`config.mk`:
```
export PLATFORM = asap7
export DESIGN_NAME = prog_loader
export DESIGN_NICKNAME = d
export VERILOG_FILES = /design/src/rtl/prog_loader.sv
export SDC_FILE = /design/constraint.sdc
export NUM_CORES = 1
export LEC_CHECK = 0
export ABC_AREA = 0
export BUFFER_PORTS_ARGS = -buffer_cell BUFx2_ASAP7_75t_R
export CAP_MARGIN = 20
export CELL_PAD_IN_SITES_DETAIL_PLACEMENT = 2
export CELL_PAD_IN_SITES_GLOBAL_PLACEMENT = 2
export CORE_MARGIN = 2
export CORE_UTILIZATION = 40
export CORNER = TC
export CTS_BUF_LIST = BUFx8_ASAP7_75t_R
export CTS_CLUSTER_DIAMETER = 25
export CTS_CLUSTER_SIZE = 40
export DETAILED_ROUTE_END_ITERATION = 10
export HOLD_SLACK_MARGIN = 6.0
export PLACE_DENSITY_LB_ADDON = 0.1
export SLEW_MARGIN = 25
export SYNTH_ARGS = -nofsm -noshare
export SYNTH_HDL_FRONTEND = slang
export SYNTH_SLANG_ARGS = --single-unit
```
`constraint.sdc`:
```
# times in ps, capacitances in fF
create_clock -name clk -period 460 [get_ports clk]
set_clock_uncertainty 5 [all_clocks]
set_input_delay 92 -clock clk [delete_from_list [all_inputs] [get_ports clk]]
set_output_delay 92 -clock clk [all_outputs]
set_load 2 [all_outputs]
```
`src/rtl/prog_loader.sv`:
```
// Streaming program loader: header, instruction words packed into fetch lines, data words.
// Define PROG_LOADER_CKSUM_EN to require a trailing mod-2^32 checksum word after the payload.
module prog_loader #(
    parameter int LANES    = 4,
    parameter int IMEM_AW  = 9,
    parameter int DMEM_AW  = 12,
    parameter int ADDR_LEN = 32
) (
    input  logic                  clk,
    input  logic                  reset_x,
    input  logic                  in_valid,
    output logic                  in_ready,
    input  logic [31:0]           in_data,
    output logic                  imem_we,
    output logic [IMEM_AW-1:0]    imem_addr,
    output logic [LANES*32-1:0]   imem_wdata,
    output logic                  dmem_we,
    output logic [ADDR_LEN-1:0]   dmem_addr,
    output logic [31:0]           dmem_wdata,
    output logic                  loading,
    output logic                  err,
    output logic [2:0]            state_dbg
);

    // Handshake: a word transfers on a rising edge where in_valid & in_ready are both high;
    // in_ready is registered and never depends on in_valid, in_valid may drop at any time.

    localparam int LW   = (LANES > 1) ? $clog2(LANES) : 1;
    localparam int IC_W = IMEM_AW + $clog2(LANES) + 1;
    localparam int DC_W = DMEM_AW + 1;
    localparam logic [32:0] CAP_I = 33'(LANES) << IMEM_AW;
    localparam logic [32:0] CAP_D = 33'(1) << DMEM_AW;
    localparam logic [31:0] NOP   = 32'h0000_0013;

    typedef enum logic [2:0] {
        HDR_I, HDR_D, INSN, DATA, CKSUM, FLUSH, DONE, ERR
    } state_t;

`ifdef PROG_LOADER_CKSUM_EN
    localparam state_t FINAL       = CKSUM;
    localparam logic   FINAL_READY = 1'b1;
    logic [31:0] sum;
`else
    localparam state_t FINAL       = FLUSH;
    localparam logic   FINAL_READY = 1'b0;
`endif

    state_t               state;
    logic [LW-1:0]        lane;
    logic [LANES*32-1:0]  line_buf;
    logic [LANES*32-1:0]  line_next;
    logic [IC_W-1:0]      n_i;
    logic [IC_W-1:0]      i_cnt;
    logic [DC_W-1:0]      n_d;
    logic [DC_W-1:0]      d_cnt;
    logic [IMEM_AW-1:0]   line_idx;
    logic                 take;
    logic                 last_insn;
    logic                 last_data;

    assign take      = in_valid & in_ready;
    assign last_insn = (i_cnt + 1'b1 == n_i);
    assign last_data = (d_cnt + 1'b1 == n_d);
    assign state_dbg = state;

    // Unused lanes of line_buf always hold NOP, so a short final line comes out padded.
    always_comb begin
        line_next = line_buf;
        line_next[(LANES - 1 - int'(lane)) * 32 +: 32] = in_data;
    end

    always_ff @(posedge clk or negedge reset_x) begin
        if (!reset_x) begin
            state      <= HDR_I;
            in_ready   <= 1'b0;
            imem_we    <= 1'b0;
            imem_addr  <= '0;
            imem_wdata <= '0;
            dmem_we    <= 1'b0;
            dmem_addr  <= '0;
            dmem_wdata <= '0;
            loading    <= 1'b1;
            err        <= 1'b0;
            lane       <= '0;
            line_buf   <= {LANES{NOP}};
            n_i        <= '0;
            i_cnt      <= '0;
            n_d        <= '0;
            d_cnt      <= '0;
            line_idx   <= '0;
`ifdef PROG_LOADER_CKSUM_EN
            sum        <= '0;
`endif
        end else begin
            imem_we <= 1'b0;
            dmem_we <= 1'b0;
            case (state)
                HDR_I: begin
                    in_ready <= 1'b1;
                    if (take) begin
                        if ({1'b0, in_data} > CAP_I) begin
                            state    <= ERR;
                            in_ready <= 1'b0;
                            err      <= 1'b1;
                        end else begin
                            n_i   <= in_data[IC_W-1:0];
                            state <= HDR_D;
                        end
                    end
                end
                HDR_D: begin
                    if (take) begin
                        if ({1'b0, in_data} > CAP_D) begin
                            state    <= ERR;
                            in_ready <= 1'b0;
                            err      <= 1'b1;
                        end else begin
                            n_d <= in_data[DC_W-1:0];
                            if (n_i != '0) begin
                                state <= INSN;
                            end else if (in_data != 32'd0) begin
                                state <= DATA;
                            end else begin
                                state    <= FINAL;
                                in_ready <= FINAL_READY;
                            end
                        end
                    end
                end
                INSN: begin
                    if (take) begin
                        i_cnt <= i_cnt + 1'b1;
`ifdef PROG_LOADER_CKSUM_EN
                        sum   <= sum + in_data;
`endif
                        if (lane == LW'(LANES - 1) || last_insn) begin
                            imem_we    <= 1'b1;
                            imem_addr  <= line_idx;
                            imem_wdata <= line_next;
                            line_idx   <= line_idx + 1'b1;
                            line_buf   <= {LANES{NOP}};
                            lane       <= '0;
                        end else begin
                            line_buf <= line_next;
                            lane     <= lane + 1'b1;
                        end
                        if (last_insn) begin
                            if (n_d != '0) begin
                                state <= DATA;
                            end else begin
                                state    <= FINAL;
                                in_ready <= FINAL_READY;
                            end
                        end
                    end
                end
                DATA: begin
                    if (take) begin
                        dmem_we    <= 1'b1;
                        dmem_addr  <= ADDR_LEN'({d_cnt[DMEM_AW-1:0], 2'b00});
                        dmem_wdata <= in_data;
                        d_cnt      <= d_cnt + 1'b1;
`ifdef PROG_LOADER_CKSUM_EN
                        sum        <= sum + in_data;
`endif
                        if (last_data) begin
                            state    <= FINAL;
                            in_ready <= FINAL_READY;
                        end
                    end
                end
`ifdef PROG_LOADER_CKSUM_EN
                CKSUM: begin
                    if (take) begin
                        in_ready <= 1'b0;
                        if (in_data == sum) begin
                            state <= FLUSH;
                        end else begin
                            state <= ERR;
                            err   <= 1'b1;
                        end
                    end
                end
`endif
                // One extra cycle lets the final write land before the core leaves reset.
                FLUSH: begin
                    in_ready <= 1'b0;
                    state    <= DONE;
                end
                DONE: begin
                    in_ready <= 1'b0;
                    loading  <= 1'b0;
                end
                ERR: begin
                    in_ready <= 1'b0;
                    err      <= 1'b1;
                end
                default: begin
                    state    <= ERR;
                    in_ready <= 1'b0;
                    err      <= 1'b1;
                end
            endcase
        end
    end

endmodule
```
==> reports/qor.csv <==
stage,metric,value,unit
synth,Yosys warning count,1,
grt,number of global-route vias before repair,18700,
final_layout,fraction of layout cells with a size suffix above 1,0.252,
place,number of port buffers,223,
route,Avg WL per Cell,2.90,µm
die,Chip Height,30.5,µm
synth,"area leader, netlist",DFFASRHQNx1,
route,via count,19800,
synth,Synth area leaders,"DFFASRHQNx1 (51%), AOI21x1 (6.0%), OA21x2 (5.6%)",
timing,Setup-failing EPs final,0,
clock_network,clock-pin slew on the worst setup and hold paths,42,ps
final_layout,most frequent cells in the layout,"DFFASRHQNx1 (378), TIEHIx1 (378), INVx1 (301)",
setup_path,Startpoint Class,register,
clock_network,CTS tree,done,
power_and_ir_drop,Worst VDD drop,0.00375,V
route,DR vias/cell,7.29,
route,drt total wl,7.86,mm
timing,crit path time final,454,ps
route,1st-iter DRT viols,516,
timing,Tcrit/Tclk final,0.987,
setup_path,"Arr. time, crit path",516,ps
clock_network,CTS root buf,BUFx8,
final_layout,Post-Layout Cell Count,2714,
timing,slew margin rel.,0.323,
timing,FMAX,2200,MHz
die,Core Region,692,µm²
route,drc violations,0,
die,Starting Density,0.405,
timing,WHS,18.7,ps
synth,post-synthesis cell type count,35,
synth,Post-Syn Area,280,µm²
timing,RSZ-0062 raised after global routing,no,
final_layout,area delta synth->final,13.8,%
timing,fin. max-slew vios,0,
synth,post-synthesis sequential area ratio,0.511,
final_layout,antenna cells,0,
die,Rows,97,
power_and_ir_drop,Logic pwr share,0.447,
clock_network,Num Clock Sinks,378,
place,Setup WS pre-CTS,17.6,ps
grt,GRT Total Usage,0.0986,
route,DR pass1 iterations,4,
grt,largest net degree at the start of global routing,95,
die,Die Wd,30.5,µm
die,Die ar.,929,µm²
grt,first-pass GRT wire length,11.6,mm
setup_path,Worst setup startpoint,i_cnt[3],
setup_path,Worst R2R Path Depth,8,
place,Inst Count DP,2696,
synth,Synth Register Bits,378,
clock_network,maximum clock path buffer count,3,
power_and_ir_drop,Switching Fraction,0.385,
flow_run,Max-Cap Viols,0,
run_status,status,finished clean,
setup_path,Worst setup EP type,register,
final_layout,Post-layout nets,2506,
power_and_ir_drop,Pwr Density,10500,nW/µm²
clock_network,"Clk Latency, worst-skew pair",94,ps
setup_path,RR Endpoint,line_buf[0],
clock_network,CTS Buf Count,13,
die,num ports,244,
power_and_ir_drop,Reg power frac,0.434,
synth,top cell type's share of synthesized area,0.511,
timing,Final Hold Vio Count,0,
timing,min setup slack post-route,6.09,ps
setup_path,flop2flop setup slack,6,ps
route,ANT nets after route,0,
power_and_ir_drop,internal power,2.06,mW
power_and_ir_drop,Clk network pwr share,0.120,
power_and_ir_drop,Sw Pwr,1.29,mW
synth,Cells after Synth,1936,
grt,gr ovfl total,0,
clock_network,H-tree Lvls,1,
setup_path,WS Path Type,reg -> reg,
setup_path,reg2reg start,i_cnt[3],
min_path,Worst Hold Class,in -> async,
place,Placer Congestion,0.560,
timing,total negative slack,0,ps
setup_path,CP required,522,ps
timing,worst slew pin tran,216,ps
place,Post-DP HPWL,5.59,mm
synth,syn_area_per_cell,0.145,µm²
power_and_ir_drop,leak pwr,249,nW
setup_path,crit path max fanout,55,
==> Yosys cell counts <==
library cell / n
BUFx3: 23
AND3x1: 157
NOR2x1: 51
AND5x1: 4
INVx2: 1
BUFx6f: 3
AO31x2: 1
AO21x1: 56
AOI211x1: 2
XNOR2x2: 42
OR5x1: 3
AO221x1: 5
OR2x2: 10
BUFx2: 166
NOR2x2: 1
TIEHIx1: 1
OA21x2: 155
NAND3x1: 5
XOR2x2: 20
AOI21x1: 145
OA211x2: 3
OAI21x1: 15
INVx1: 302
OR4x1: 18
AO32x1: 90
AND2x2: 53
XNOR2x1: 1
OR3x1: 46
DFFASRHQNx1: 378
NAND2x2: 1
OA31x2: 2
AND4x1: 12
AOI22x1: 2
NAND2x1: 161
TIELOx1: 1
==> state kept, by name (all words and copies together), names as in the netlist, 2 cells and up <==
signal / cells
imem_wdata: 128
line_buf: 128
dmem_wdata: 32
d_cnt: 13
n_d: 13
dmem_addr: 12
i_cnt: 12
n_i: 12
imem_addr: 9
line_idx: 9
state_dbg: 3
lane: 2
==> kinds of logic (layout without fill, tap and decap cells) <==
family	Yosys count	after routing	synth area share
and+or+nand+nor	522	522	0.167
buffers and inverters	495	634	0.0992
other	2	398	0.000312
DFF	378	378	0.511
AOI/OAI and AO/OA	476	476	0.186
xor gates and xnor gates	63	63	0.0361
==> through the flow <==
stage	instance area, µm²	utilization	total power [mW]
2_1_floorplan	298	-	2.66
3_3_place_gp	316	0.457	2.96
3_5_place_dp	316	0.457	2.98
4_1_cts	319	0.461	3.36
5_1_grt	319	0.462	3.48
6_report	319	0.462	3.35
==> critical path: stages, from the launching register on <==
cell         delay, ps
DFFASRHQNx1         71
OR5x2               77
OR3x1               41
XNOR2x2             34
AND5x1              44
AO21x2              36
NAND2x2             20
BUFx10              34
NAND2x1             30
==> area by class of cell <==
cell class	instances	area, µm²
clock inverters	2	0.510
well taps	243	7.09
inverters	303	13.3
tie cells	398	17.4
repair buffers	316	26.1
multi-input cells	1061	109
flip-flops and latches	378	143
fillers	4427	372
clock buffers	13	2.27
==> power by group through the flow <==
stage / Clock (mW) / Combinational (mW) / Sequential, mW
floorplan: 0 / 1.22 / 1.45
global placement: 0 / 1.48 / 1.48
detailed placement: 0 / 1.49 / 1.49
CTS: 0.408 / 1.50 / 1.46
global route: 0.429 / 1.58 / 1.47
finish: 0.400 / 1.50 / 1.45
==> per-layer routing <==
| metal | global-route usage | share of wire | vias to the layer above | wire (µm) |
|---|---|---|---|---|
| M7 | 0 | 0 | - | 0 |
| M6 | 0 | 0 | 0 | 0 |
| M5 | 0.0188 | 0.029 | 0 | 227 |
| M4 | 0.0233 | 0.090 | 156 | 705 |
| M3 | 0.208 | 0.50 | 994 | 3950 |
| M2 | 0.229 | 0.38 | 11700 | 2990 |
| M1 | - | - | 6944 | - |
==> what timing repair did <==
action / in CTS / in global routing
setup buffers: 0 / 2
hold buffers: 1 / 0
endpoints found under the setup margin: 0 / 54
endpoints found under the hold margin: 3 / 0
resized for setup: 0 / 3
==> worst max path at each step <==
stage | slack, ps | end | cells past startpoint
3_5_place_dp | 18 | imem_wdata[79] | 8
5_1_grt | 3 | line_buf[0] | 8
3_3_place_gp | 22 | imem_wdata[12] | 8
2_1_floorplan | 31 | n_i[5] | 10
6_report | 6 | line_buf[0] | 8
4_1_cts | 6 | imem_wdata[19] | 8
No activity file was read; power rests on OpenSTA's default activity.
